<file path="config.mk">
export PLATFORM = asap7
export DESIGN_NAME = pipe_stage_reg
export DESIGN_NICKNAME = d
export VERILOG_FILES = /design/src/rtl/pipe_pkg.sv /design/src/rtl/pipe_entry_reg.sv /design/src/rtl/pipe_stage_reg.sv
export SDC_FILE = /design/constraint.sdc
export NUM_CORES = 1
export LEC_CHECK = 0
export ABC_AREA = 1
export BUFFER_PORTS_ARGS = -buffer_cell BUFx4_ASAP7_75t_R
export CAP_MARGIN = 20
export CORE_MARGIN = 1
export CORE_UTILIZATION = 62
export CORNER = TC
export CTS_CLUSTER_SIZE = 24
export DETAILED_ROUTE_END_ITERATION = 12
export GPL_ROUTABILITY_DRIVEN = 0
export PLACE_DENSITY = 0.89
export SYNTH_ARGS = -nofsm -noshare
export SYNTH_HDL_FRONTEND = slang
export SYNTH_SLANG_ARGS = --single-unit
</file>
<file path="constraint.sdc">
# times in ps, capacitances in fF
create_clock -name clk_i -period 473 [get_ports clk_i]
set_clock_uncertainty 5 [all_clocks]
set_input_delay 47.3 -clock clk_i [delete_from_list [all_inputs] [get_ports clk_i]]
set_output_delay 47.3 -clock clk_i [all_outputs]
set_load 2 [all_outputs]
</file>
<file path="src/rtl/pipe_pkg.sv">
// Shared stage-register definitions: state encoding and occupancy constants
// used by every pipeline stage built on pipe_stage_reg.
package pipe_pkg;

  typedef enum logic [1:0] {
    ST_EMPTY = 2'd0,
    ST_ONE   = 2'd1,
    ST_TWO   = 2'd2
  } stage_state_e;

  localparam logic [1:0] OCC_EMPTY = 2'd0;
  localparam logic [1:0] OCC_ONE   = 2'd1;
  localparam logic [1:0] OCC_TWO   = 2'd2;

  function automatic logic [1:0] occ_of(input stage_state_e st);
    case (st)
      ST_ONE:  return OCC_ONE;
      ST_TWO:  return OCC_TWO;
      default: return OCC_EMPTY;
    endcase
  endfunction

endpackage

</file>
<file path="src/rtl/pipe_entry_reg.sv">
// One stage slot (valid + ctrl + data) with load enable and synchronous clear; 1-cycle load.
// No handshake of its own: the owning stage decides when to load, so backpressure lives there.
module pipe_entry_reg #(
  parameter int unsigned       CTRL_W      = 16,
  parameter int unsigned       DATA_W      = 32,
  parameter logic [CTRL_W-1:0] BUBBLE_CTRL = '0
) (
  input  logic              clk_i,
  input  logic              rst_i,
  input  logic              clr,
  input  logic              load_en,
  input  logic              d_vld,
  input  logic [CTRL_W-1:0] d_ctrl,
  input  logic [DATA_W-1:0] d_dat,
  output logic              q_vld,
  output logic [CTRL_W-1:0] q_ctrl,
  output logic [DATA_W-1:0] q_dat
);

  always_ff @(posedge clk_i or negedge rst_i) begin
    if (!rst_i) begin
      q_vld  <= 1'b0;
      q_ctrl <= BUBBLE_CTRL;
      q_dat  <= '0;
    end else if (clr) begin
      q_vld  <= 1'b0;
      q_ctrl <= BUBBLE_CTRL;
      q_dat  <= '0;
    end else if (load_en) begin
      q_vld  <= d_vld;
      q_ctrl <= d_vld ? d_ctrl : BUBBLE_CTRL;
      // An emptied slot keeps its last payload; only ctrl turns into a bubble.
      if (d_vld) q_dat <= d_dat;
    end
  end

endmodule

</file>
<file path="src/rtl/pipe_stage_reg.sv">
// Pipeline stage register, 1-cycle latency, full throughput; SKID=1 adds a skid slot so
// in_ready_o is registered, SKID=0 holds one entry with in_ready_o = !out_valid_o || out_ready_i.
module pipe_stage_reg
  import pipe_pkg::*;
#(
  parameter int unsigned       DATA_W      = 32,
  parameter int unsigned       CTRL_W      = 16,
  parameter int unsigned       SKID        = 1,
  parameter logic [CTRL_W-1:0] BUBBLE_CTRL = '0
) (
  input  logic              clk_i,
  input  logic              rst_i,
  input  logic              flush_enable_i,
  input  logic              in_valid_i,
  output logic              in_ready_o,
  input  logic [CTRL_W-1:0] in_ctrl_i,
  input  logic [DATA_W-1:0] in_data_i,
  output logic              out_valid_o,
  input  logic              out_ready_i,
  output logic [CTRL_W-1:0] out_ctrl_o,
  output logic [DATA_W-1:0] out_data_o,
  output logic [1:0]        occupancy_o
);

  stage_state_e      state_q, state_d;
  logic              in_rdy_q;
  logic              push, pop;
  logic              main_load, main_d_vld, main_from_skid;
  logic [CTRL_W-1:0] main_d_ctrl;
  logic [DATA_W-1:0] main_d_dat;
  logic              main_vld;
  logic              skid_load, skid_d_vld;
  logic              skid_vld;
  logic [CTRL_W-1:0] skid_ctrl;
  logic [DATA_W-1:0] skid_dat;

  assign push = in_valid_i & in_ready_o;
  assign pop  = main_vld & out_ready_i;

  always_ff @(posedge clk_i or negedge rst_i) begin
    if (!rst_i) begin
      state_q  <= ST_EMPTY;
      in_rdy_q <= 1'b1;
    end else begin
      state_q  <= state_d;
      in_rdy_q <= (state_d != ST_TWO);
    end
  end

  always_comb begin
    state_d        = state_q;
    main_load      = 1'b0;
    main_d_vld     = 1'b0;
    main_from_skid = 1'b0;
    skid_load      = 1'b0;
    skid_d_vld     = 1'b0;
    case (state_q)
      ST_EMPTY: begin
        if (push) begin
          state_d    = ST_ONE;
          main_load  = 1'b1;
          main_d_vld = 1'b1;
        end
      end
      ST_ONE: begin
        if (push && pop) begin
          main_load  = 1'b1;
          main_d_vld = 1'b1;
        end else if (push) begin
          // Only reachable with SKID=1: single-entry mode never accepts without a pop.
          state_d    = ST_TWO;
          skid_load  = 1'b1;
          skid_d_vld = 1'b1;
        end else if (pop) begin
          state_d    = ST_EMPTY;
          main_load  = 1'b1;
        end
      end
      ST_TWO: begin
        if (pop) begin
          state_d        = ST_ONE;
          main_load      = 1'b1;
          main_d_vld     = skid_vld;
          main_from_skid = 1'b1;
          skid_load      = 1'b1;
        end
      end
      default: state_d = ST_EMPTY;
    endcase
    if (flush_enable_i) state_d = ST_EMPTY;
  end

  assign main_d_ctrl = main_from_skid ? skid_ctrl : in_ctrl_i;
  assign main_d_dat  = main_from_skid ? skid_dat  : in_data_i;

  pipe_entry_reg #(
    .CTRL_W      (CTRL_W),
    .DATA_W      (DATA_W),
    .BUBBLE_CTRL (BUBBLE_CTRL)
  ) u_main (
    .clk_i   (clk_i),
    .rst_i   (rst_i),
    .clr     (flush_enable_i),
    .load_en (main_load),
    .d_vld   (main_d_vld),
    .d_ctrl  (main_d_ctrl),
    .d_dat   (main_d_dat),
    .q_vld   (main_vld),
    .q_ctrl  (out_ctrl_o),
    .q_dat   (out_data_o)
  );

  generate
    if (SKID != 0) begin : g_skid
      pipe_entry_reg #(
        .CTRL_W      (CTRL_W),
        .DATA_W      (DATA_W),
        .BUBBLE_CTRL (BUBBLE_CTRL)
      ) u_skid (
        .clk_i   (clk_i),
        .rst_i   (rst_i),
        .clr     (flush_enable_i),
        .load_en (skid_load),
        .d_vld   (skid_d_vld),
        .d_ctrl  (in_ctrl_i),
        .d_dat   (in_data_i),
        .q_vld   (skid_vld),
        .q_ctrl  (skid_ctrl),
        .q_dat   (skid_dat)
      );
      assign in_ready_o = in_rdy_q;
    end else begin : g_single
      assign skid_vld   = 1'b0;
      assign skid_ctrl  = BUBBLE_CTRL;
      assign skid_dat   = '0;
      assign in_ready_o = !main_vld || out_ready_i;
    end
  endgenerate

  assign out_valid_o = main_vld;
  assign occupancy_o = occ_of(state_q);

endmodule

</file>
==> run summary, run 1 <==
The flow ran to the end, and the final reports show no timing, DRC or antenna violations. Using the TritonRoute via totals, the vias-per-cell ratio works out to 6.68. The max capacitance violation total was 0. The analysis attributes to cell leakage a power of 0.0693 uW. The run gives 0 as the count of pins over their slew limit. The floorplan step defined a die boundary enclosing 189 um2. The worst IR drop on VDD was 2.61 mV; the total design power was 488 uW. Of the available clock period, the critical path in the final layout requires 82.7%. The tools report the warning count from the yosys run as 1. For flop-to-flop paths, the worst setup slack is 82 ps. For the total cell area at the placement stage, the log shows 100 um2. For the placeable core area, the log shows 136 um2.

In the final design database the tool counted 803 nets. The clock-pin slew reported for the worst setup and hold paths after clock tree synthesis is 28 ps. The clock latency at the later pin of the worst-skew pair came out at 67 ps. The logs give 841 for the final non-filler cell total and 43 for the number of rows in the core area. The path class of the tightest hold or removal check is input port to register. The reg-to-reg critical path endpoint was g_skid.u_skid.q_dat[9].

Setup violations remaining at the end of the flow were counted as 0. In this run the worst setup path terminates at g_skid.u_skid.q_dat[9]. The setup path with the least slack is of type register to register. For the worst setup path, the data arrival time is 429 ps. The initial utilization of the core area, before any placement, comes to 62.9%. The number of vias in the routed layout is 5618, and the placed wire-length estimate after detailed placement is 1.15 mm. The average detailed-routed wire length per instance came out at 1.93 um. STA puts the critical path data required time at 511 ps. For this run, asynchronously set or reset flops after synthesis account for 100%. For this design the ratio of total power to cell area is 4750 nW/um2. Entering global routing, the biggest net connects 84 pins. Count of input and output buffers: 104. The worst setup path is captured at a register. In this run the worst path has a maximum fanout of 33. The first global-routing pass estimated 2.65 mm of wire. The post-cts repair resize count was 0; the number of diodes added for antenna fixing was 0. The time the final worst path needs with I/O delays and setup works out to 391 ps. The post-route netlist has 27.7% of its cells at a drive strength greater than 1. The worst register-to-register path begins at state_q[0]. In this run the tightest slew margin relative to its limit is 29.9%.

For the pin with the worst max-slew slack, the measured transition is 224 ps. The share of the Yosys chip area taken by registers is 44.7%. In the routed design, unresolved DRC markers number 0.

Tracing the worst setup path back leads to its startpoint at state_q[0]. The floorplan step set the die height to 13.8 um. In this run the biggest area consumer among cell types represents 44.7% of the synthesized area. The hold violation count in the final report came out at 0. The summed area of non-filler cells in the final layout is 103 um2.

Setup repair after global routing left no endpoint under its margin. For the top-level port count, the log shows 105. From synthesis to final layout, the design area changed by 20.0%. In this run the remaining antenna-violating nets after routing total 0. The number of different library cells in the post-synthesis netlist was 23; the TritonCTS sink count was 101. Leading area contributor after synthesis: DFFASRHQNx1_ASAP7_75t_R.

The number of filler cells placed in the layout came out at 620. The number of H-tree levels is 3. Once placement completed, the tool counted placed cells totaling 812. For the total global-route track usage, the log shows 10.8%. Derived from the worst setup path, the maximum achievable clock frequency is 2560 MHz. Setup total negative slack on the finished layout was measured at 0 ps.

In this run the clock root is driven by a BUFx4_ASAP7_75t_R. The number of optimization iterations in the first detailed-route pass was 3; the worst hold slack was 1.70 ps. In the synthesized netlist the dominant register cell turns out to be DFFASRHQNx1_ASAP7_75t_R. Synthesis produced 550 cells. The cell with the most instances after synthesis is DFFASRHQNx1_ASAP7_75t_R. The depth of the worst register-to-register path is 6, and the total CTS buffers is 9.

By count the netlist is led by DFFASRHQNx1_ASAP7_75t_R (101), INVx1_ASAP7_75t_R (87), NAND3x1_ASAP7_75t_R (66). After the first detailed-routing iteration, the DRC count stood at 191. The aggregate global routing overflow was 0; the post-synthesis area per instance was 0.156 um2. The routed design has 1.62 mm of wire. The die is 13.8 um wide.

By area the synthesized netlist is led by DFFASRHQNx1_ASAP7_75t_R (45%), NAND3x1_ASAP7_75t_R (12%), OAI21x1_ASAP7_75t_R (8.9%). TritonCTS built the clock tree. The tools report the number of global-route vias before repair as 5271.

The area of the mapped netlist came out at 85.6 um2. Startpoint type of the worst setup path: a register. The number of storage elements in the synthesis netlist came out at 101. In this run the deepest clock path goes through 2 buffers.
## final cells by class
class	instances	area (um2)	share of cell area, %
Inverter	93	4.29	4.17
Timing Repair Buffer	127	12.6	12.3
Multi-Input combinational cell	317	38.8	37.8
Tap cell	86	2.51	2.44
Tie cell	101	4.42	4.30
Sequential cell	101	38.3	37.3
Clock buffer	16	1.84	1.79
## timing repair
action                                 CTS  global route
endpoints found under the hold margin    3            10
hold buffers                             3            10
setup buffers                            0             0
setup endpoints to repair                0             0
## sequential cells by signal (all words and copies together), names as in the netlist
register and cells:
u_main.q_ctrl 16, g_skid.u_skid.q_ctrl 16, g_skid.u_skid.q_vld 1, g_skid.u_skid.q_dat 32
u_main.q_vld 1, in_ready_o 1, u_main.q_dat 32, state_q 2
## kinds of logic (layout without fill, tap and decap cells)
family | Yosys count | after routing | share of synthesized area (%)
AOI/OAI and AO/OA | 153 | 153 | 20.5
buffers and inverters | 131 | 236 | 9.90
DFF | 101 | 101 | 44.7
other | 1 | 101 | 0.0511
and+or+nand+nor | 164 | 164 | 24.9
## critical path, stage by stage, from the launching register on
cell,delay [ps]
DFFASRHQNx1_ASAP7_75t_R,84
INVx3_ASAP7_75t_R,20
NAND2x1_ASAP7_75t_R,18
INVx2_ASAP7_75t_R,12
AND2x2_ASAP7_75t_R,71
NAND2x2_ASAP7_75t_R,97
OAI22x1_ASAP7_75t_R,41
## placed cells by master (no fill, tap or decap)
cell type	n
INVx2_ASAP7_75t_R	5
NAND2x1_ASAP7_75t_R	56
NOR2x2_ASAP7_75t_R	5
OAI22x1_ASAP7_75t_R	32
BUFx8_ASAP7_75t_R	4
NAND3x1_ASAP7_75t_R	66
INVx5_ASAP7_75t_R	2
INVx3_ASAP7_75t_R	1
BUFx10_ASAP7_75t_R	1
BUFx6f_ASAP7_75t_R	1
INVx1_ASAP7_75t_R	85
DFFASRHQNx1_ASAP7_75t_R	101
BUFx4_ASAP7_75t_R	113
AO21x1_ASAP7_75t_R	34
TIEHIx1_ASAP7_75t_R	101
AOI21x1_ASAP7_75t_R	4
NAND2x2_ASAP7_75t_R	30
OR3x1_ASAP7_75t_R	1
BUFx2_ASAP7_75t_R	16
OAI21x1_ASAP7_75t_R	65
AND2x2_ASAP7_75t_R	5
NOR3x1_ASAP7_75t_R	1
BUFx3_ASAP7_75t_R	8
OA21x2_ASAP7_75t_R	18
## worst min-delay path by stage
stage / start / end / slack, ps / cells after the start
5_1_grt: in_data_i[9] / g_skid.u_skid.q_dat[9] / 0.0001 / 3
3_5_place_dp: g_skid.u_skid.q_ctrl[11] / g_skid.u_skid.q_ctrl[11] / 52 / 1
3_3_place_gp: g_skid.u_skid.q_ctrl[6] / g_skid.u_skid.q_ctrl[6] / 51 / 1
4_1_cts: in_data_i[28] / g_skid.u_skid.q_dat[28] / 0.04 / 3
6_report: in_data_i[6] / g_skid.u_skid.q_dat[6] / 2 / 3
2_1_floorplan: rst_i / in_ready_o / 16 / 0
## stage by stage
stage                     utilization, %  worst slack (ps)
final                               75.5              81.8
after global placement              73.3               107
after detailed placement            73.5              98.0
after global routing                75.5              70.1
after CTS                           75.0              91.5
after floorplan                        -               197
## layer usage
metal  global-route usage (%)  vias up  wire length (um)
M1                          -     2073                 -
M2                       24.7     3053               535
M3                       21.9      413               844
M4                       2.66       79               183
M5                       3.63        0                60
M6                          0        0                 0
M7                          0        -                 0
## where the power goes
group	switching, uW	internal [uW]
Clock	78.5	68.7
Sequential	9.98	178
Combinational	93.8	58.4
Total	182	306
Note: power is estimated with default switching activity, not from simulation.
==> run 2: changes to the inputs <==
Settings changed: CORE_UTILIZATION 62 to 58, PLACE_DENSITY 0.89 to 0.85.
Clock period 473 ps to 368 ps, I/O delays scaled along.
==> run 2 against run 1 <==
  * Setup slack worse by 42 ps
  * Critical path depth decreased by 2
  * Largest power group unchanged
  * Utilization down 1.7 points
  * Clock-buffer cell count fell by 4
  * Non-clock buffer count grew 45
  * Combinational power up 34%
  * Clock power up 25%
  * Critical path type is now register to output port
  * Sequential share of layout area down 1.2 points
==> run summary, run 2 (synthesis gave the netlist of run 1 again) <==
The width of the die works out to 14.1 um. Leaving out fill and tap cells, the most frequent cell in the layout is BUFx4_ASAP7_75t_R. After layout, the worst path uses 89.1% of the clock period.

The floorplan step defined a core boundary enclosing 144 um2. Dividing total power by cell area gives a power density of 5940 nW/um2. The run gives 3 as the number of H-tree levels.

The startpoint identified for the worst hold timing path is in_data_i[29]. For the remaining antenna violation count after routing, the log shows 0. Reg-to-reg critical path endpoint: g_skid.u_skid.q_vld. The last element of the critical path was occupancy_o[1].

The largest registers in the layout are g_skid.u_skid.q_dat: 32 flops, u_main.q_dat: 32 flops. STA puts the critical path data arrival time at 286 ps. The tools report the number of rows in the core area as 44. The flow ran to the end, and the final reports show no timing, DRC or antenna violations. The clock reaches the later pin of the worst-skew pair after 66 ps. Tracing the worst setup path back leads to its startpoint at state_q[0]. The largest driver fanout on the critical path was 34.

Setup repair after global routing left no endpoint under its margin. DRC violation total after the first TritonRoute iteration: 190. At the worst endpoint, the required time is 326 ps. The run gives 527 um as the M2 routed wirelength after detailed routing.

TritonCTS built the clock tree. Wire segments on M4 add up to 183 um in the final route. Setup total negative slack on the finished layout was measured at 0 ps.

For the number of optimization iterations in the first detailed-route pass, the log shows 6. The average detailed-routed wire length per instance was 1.82 um; the TritonCTS sink count was 101. For the largest buffer count on any clock path, the log shows 2.

The top-level port count is 105. The first-pass GRT wire length was 2.70 mm; the proportion of layout cells with a drive suffix above 1 was 31.8%. Wire segments on M3 add up to 845 um in the final route. In this run the post-CTS setup repair buffer count came out at 0. Across all layers, the routed design uses 5758 vias. The area added between synthesis and finish came out at 23.9%.

The tools report the number of global-route vias before repair as 5809. The die covers 200 um2. Once detailed placement completed, the half-perimeter wirelength came to 1.15 mm. The worst-case IR drop observed on VDD is 1.96 mV. In this run the tightest slew margin relative to its limit is 26.9%.

The repair_antennas step left the layout with diodes totalling 0. For the worst flop-to-flop path, the logic depth is 5. After detailed routing, the number of remaining DRC violations is 0. Peak clock frequency supported by timing: 3050 MHz. The launch instance of the worst register-to-register path is state_q[1]. The wire length after detailed routing is 1.61 mm, and the final net count is 848.

Count of pins over their slew limit: 0. Setup violations remaining at the end of the flow were counted as 0. Post-CTS repair changed the size of 0 cells.

The path class of the tightest hold or removal check is input port to register. The hold violation count in the final report came out at 0. In this run the clock root is driven by a BUFx4_ASAP7_75t_R. For the max capacitance violation total, the log shows 0.

The routed design could run at a clock period as short as 328 ps. Input and output buffers added on the ports amount to 104. Type of the worst setup path: register to output port. Across every metal layer, demand over resource in global routing totals 10.4%. Once the floorplan was initialized, standard cells occupied 59.6% of the core. The leakage power summed over all cells is 0.0728 uW.

STA classifies the critical path startpoint as a register. The tools report the total CTS buffers as 9. The top cell types in the final layout, fill and taps aside, are BUFx4_ASAP7_75t_R (113), DFFASRHQNx1_ASAP7_75t_R (101), TIEHIx1_ASAP7_75t_R (101).

The total design power came out at 630 uW. The tightest hold path in the finished design has a slack of 8.44 ps. After clock tree synthesis, the clock-pin slew on the worst setup and hold paths is 29 ps.

For flop-to-flop paths, the worst setup slack is 53 ps. The worst-margin pin slew was 234 ps. From bottom edge to top edge, the die measures 14.1 um. The run gives 57 as the pin count of the biggest net entering global routing. The total overflow left after global routing is 0.

Sort of element at the end of the critical path: an output port. The routed via count divided by cell count is 6.48.
## run 2: changes by cell type in the layout (fill, tap and decap cells not counted)
cell | before | now
BUFx10_ASAP7_75t_R | 1 | 3
BUFx2_ASAP7_75t_R | 16 | 54
BUFx3_ASAP7_75t_R | 8 | 13
BUFx8_ASAP7_75t_R | 4 | 0
INVx3_ASAP7_75t_R | 1 | 3
INVx4_ASAP7_75t_R | 0 | 1
INVx6_ASAP7_75t_R | 0 | 1
## run 2: metal layers
layer  GRT usage (%)  vias up  share of wire (%)
M1                 -     2163                  -
M2              22.1     3195                 33
M3              22.7      334                 52
M4              3.00       66                 11
M5              3.09        0                3.5
M6                 0        0                  0
M7                 0        -                  0
## run 2: layout make-up
cell class | count | area, um2
Multi-Input combinational cell | 317 | 38.8
Sequential cell | 101 | 38.3
Fill cell | 680 | 37.6
Timing Repair Buffer | 172 | 16.0
Tie cell | 101 | 4.42
Inverter | 93 | 4.29
Tap cell | 88 | 2.57
Clock buffer | 12 | 1.40
Clock inverter | 4 | 0.350
## run 2: report_power, final
group / internal (uW) / total (uW) / switching [uW] / leakage, uW
clock: 75.1 / 184 / 109 / 0.00217
combinational: 81.6 / 204 / 122 / 0.0557
sequential: 229 / 242 / 12.5 / 0.0150
total: 386 / 630 / 244 / 0.0728
## run 2: how the worst min path moves through the flow
| stage | endpoint | slack, ps | cells past startpoint |
|---|---|---|---|
| after floorplan | in_ready_o | 5 | 0 |
| after global placement | g_skid.u_skid.q_ctrl[3] | 51 | 1 |
| after detailed placement | g_skid.u_skid.q_ctrl[14] | 51 | 1 |
| after CTS | g_skid.u_skid.q_dat[29] | 6 | 4 |
| after global routing | g_skid.u_skid.q_dat[23] | 5 | 4 |
| final | g_skid.u_skid.q_dat[29] | 8 | 4 |
## run 2: per-stage QoR
step           std cells  area [um2]  setup slack [ps]  utilization (%)
2_1_floorplan        650        90.0              92.4                -
3_3_place_gp         819         100              79.9             69.9
3_5_place_dp         819         100              71.1             69.9
4_1_cts              888         106              40.5             73.8
5_1_grt              888         106              28.9             73.8
6_report             888         106              40.1             73.8
## run 2: repair_timing
item,CTS,global route
endpoints found under the hold margin,93,0
hold buffers,53,0
endpoints found under the setup margin,0,0
## run 2: worst max-delay path, cell delays in order, from the launching register on
cell and delay [ps]:
DFFASRHQNx1_ASAP7_75t_R 84, INVx3_ASAP7_75t_R 20, NOR2x2_ASAP7_75t_R 16, BUFx3_ASAP7_75t_R 51, BUFx4_ASAP7_75t_R 46
==> run 3: changes to the inputs <==
Settings changed: CORE_UTILIZATION 58 to 62, PLACE_DENSITY 0.85 to 0.89, REMOVE_ABC_BUFFERS set to 1.
Clock period 368 ps to 389 ps, I/O delays scaled along.
==> run 3 against run 2 <==
  * Clock power about the same
  * Routed wire length is 5.6% higher
  * Sequential power is 5% lower
  * Flip-flop and latch count stayed put
  * Non-clock buffer count decreased by 1
  * Critical endpoint unchanged
==> run summary, run 3 (synthesis gave the netlist of run 1 again) <==
The run finished with clean final reports. In this run the clock root is driven by a BUFx4_ASAP7_75t_R. The remaining antenna violation count after routing was 0; the DRC violation total after the first TritonRoute iteration was 156. The largest registers in the layout are g_skid.u_skid.q_dat: 32 flops, u_main.q_dat: 32 flops. Once the clock tree was built, the setup fixing pass inserted 0 buffers. The post-cts repair resize count was 0. Global routing used 11.3% of the available tracks across all layers. The number of global-route vias before repair was 5769.

In this run the cell area measured after placement is 100 um2. The path class of the tightest hold or removal check is input port to async pin. The logs give 9 for the total CTS buffers and 0.0730 uW for the leakage power summed over all cells. The first global-routing pass estimated 2.81 mm of wire. Delay of the slowest cell on the worst path: 83 ps.

STA classifies the critical path startpoint as a register. Leaving out fill and tap cells, the most frequent cell in the layout is BUFx4_ASAP7_75t_R. The tool flagged a number of max-cap violations equal to 0. Input and output buffers added on the ports amount to 104. Setup repair after global routing left no endpoint under its margin. The net count of the finished layout is 847.

The clock net in this run drives a total of 101 sinks. The logs give 62.9% for the initial cell density of the core and 2 for the largest buffer count on any clock path. The top-level port count is 105, and the aggregate global routing overflow is 0. The die extent in y was 13.8 um; the number of optimization iterations in the first detailed-route pass was 4.

The average detailed-routed wire length per instance came out at 1.92 um. The area added between synthesis and finish is 23.9%. The time the final worst path needs with I/O delays and setup came out at 338 ps.

The worst pin sits at a relative slew slack of 31.6%. The count of pins over their slew limit was 0; the hold violation count in the final report was 0. Entering global routing, the biggest net connects 76 pins.

For this design, the slowest cell found on the critical path is DFFASRHQNx1_ASAP7_75t_R. Setup violations remaining at the end of the flow were counted as 0. Dividing total power by cell area gives a power density of 5700 nW/um2. Critical path buffer and inverter count: 3. The run gives 66 ps as the clock latency at the later pin of the worst-skew pair.

Hold is met by 3.71 ps. Detailed placement ended at an HPWL of 1.17 mm. In the routed layout, each cell is associated on average with a via count of 6.64. Clock-pin slew reported for the worst setup and hold paths after clock tree synthesis: 27 ps. In the layout the commonest cells are BUFx4_ASAP7_75t_R (113), DFFASRHQNx1_ASAP7_75t_R (101), TIEHIx1_ASAP7_75t_R (101). In the final layout, the share of cells above drive strength 1 is 31.7%. Once layout is done, the placed cells without fillers occupy 106 um2. From left edge to right edge, the die measures 13.8 um. The data arrival time at the worst-slack endpoint was 294 ps. The critical path is of the register to output port type. The worst-margin pin slew was 219 ps; the placeable core area was 136 um2.

Dominant delay contributor by cell family on the critical path: buffers and inverters. Summed over all layers, the routed wires come to 1.70 mm. In this run the worst path has a maximum fanout of 26. The number of vias in the routed layout is 5880. The repair_antennas step left the layout with diodes totalling 0.

The die covers 189 um2. The tools report the sort of element at the end of the critical path as an output port. Static timing analysis puts the maximum clock frequency at 2960 MHz. TritonCTS built the clock tree. In the finished design, the share of the clock period the worst path needs comes to 86.8%. The number of H-tree levels came out at 3. For the worst setup path, the data required time is 345 ps. Traced cell by cell, the critical path runs through INVx3, NOR2x2, BUFx3, BUFx4. The remaining routing DRC violations came out at 0.

The run gives 2.77 mV as the worst IR drop on VDD. The initialized floorplan defines 43 standard-cell rows.
[run 3: cell types whose count changed in the layout (fill, tap and decap cells not counted)]
cell	change
BUFx2_ASAP7_75t_R	-2
INVx6_ASAP7_75t_R	-1
BUFx6f_ASAP7_75t_R	+2
INVx3_ASAP7_75t_R	-1
BUFx8_ASAP7_75t_R	+3
BUFx10_ASAP7_75t_R	-2
[run 3: worst reg2reg max path: cells and delay by family, from the launching register on]
family / cells / stage delay [ps]
compound gates: 1 / 33
buf+inv: 2 / 59
flops: 1 / 83
simple gates: 3 / 129
[run 3: metal layers]
| metal | track usage (%) | routed length [um] |
|---|---|---|
| M2 | 24.1 | 508 |
| M7 | 0 | 0 |
| M3 | 24.5 | 924 |
| M4 | 2.33 | 190 |
| M6 | 0 | 0 |
| M5 | 4.04 | 78 |
[run 3: where the power goes]
group / leakage, uW / total (uW) / internal, uW / switching, uW
Sequential: 0.0150 / 229 / 217 / 12.1
Clock: 0.00234 / 182 / 83.0 / 98.8
Combinational: 0.0557 / 194 / 76.9 / 117
Total: 0.0730 / 605 / 377 / 228
[run 3: repair_timing]
action	CTS	global route
endpoints found under the setup margin	0	0
hold endpoints to repair	49	7
hold buffers	49	2
[run 3: worst paths after layout]
path / startpoint / endpoint / slack (ps) / cells past startpoint
hold reg to reg: g_skid.u_skid.q_ctrl[12] / g_skid.u_skid.q_ctrl[12] / 51 / 1
min in group clk_i: in_data_i[15] / g_skid.u_skid.q_dat[15] / 11 / 4
hold / removal: rst_i / u_main.q_dat[23] / 4 / 2
max in group asynchronous: rst_i / u_main.q_dat[30] / 237 / 3
setup reg to reg: state_q[0] / g_skid.u_skid.q_ctrl[1] / 60 / 6
setup / recovery: state_q[0] / occupancy_o[1] / 51 / 4
[run 3: cell type report]
cell class / instances / area (um2)
Multi-Input combinational cell: 317 / 38.8
Fill cell: 601 / 30.0
Clock buffer: 14 / 1.72
Clock inverter: 2 / 0.160
Tap cell: 86 / 2.51
Inverter: 93 / 4.29
Sequential cell: 101 / 38.3
Tie cell: 101 / 4.42
Timing Repair Buffer: 171 / 15.9
[run 3: stage by stage]
stage / setup WS, ps / util (%) / instances / TNS, ps / power, uW
finish: 51.2 / 78.0 / 885 / 0 / 605
detailed placement: 69.7 / 73.9 / 818 / 0 / 420
floorplan: -209 / - / 612 / -10392 / 355
global placement: 76.5 / 73.9 / 818 / 0 / 417
CTS: 52.1 / 77.9 / 883 / 0 / 606
global route: 39.3 / 78.0 / 885 / 0 / 625
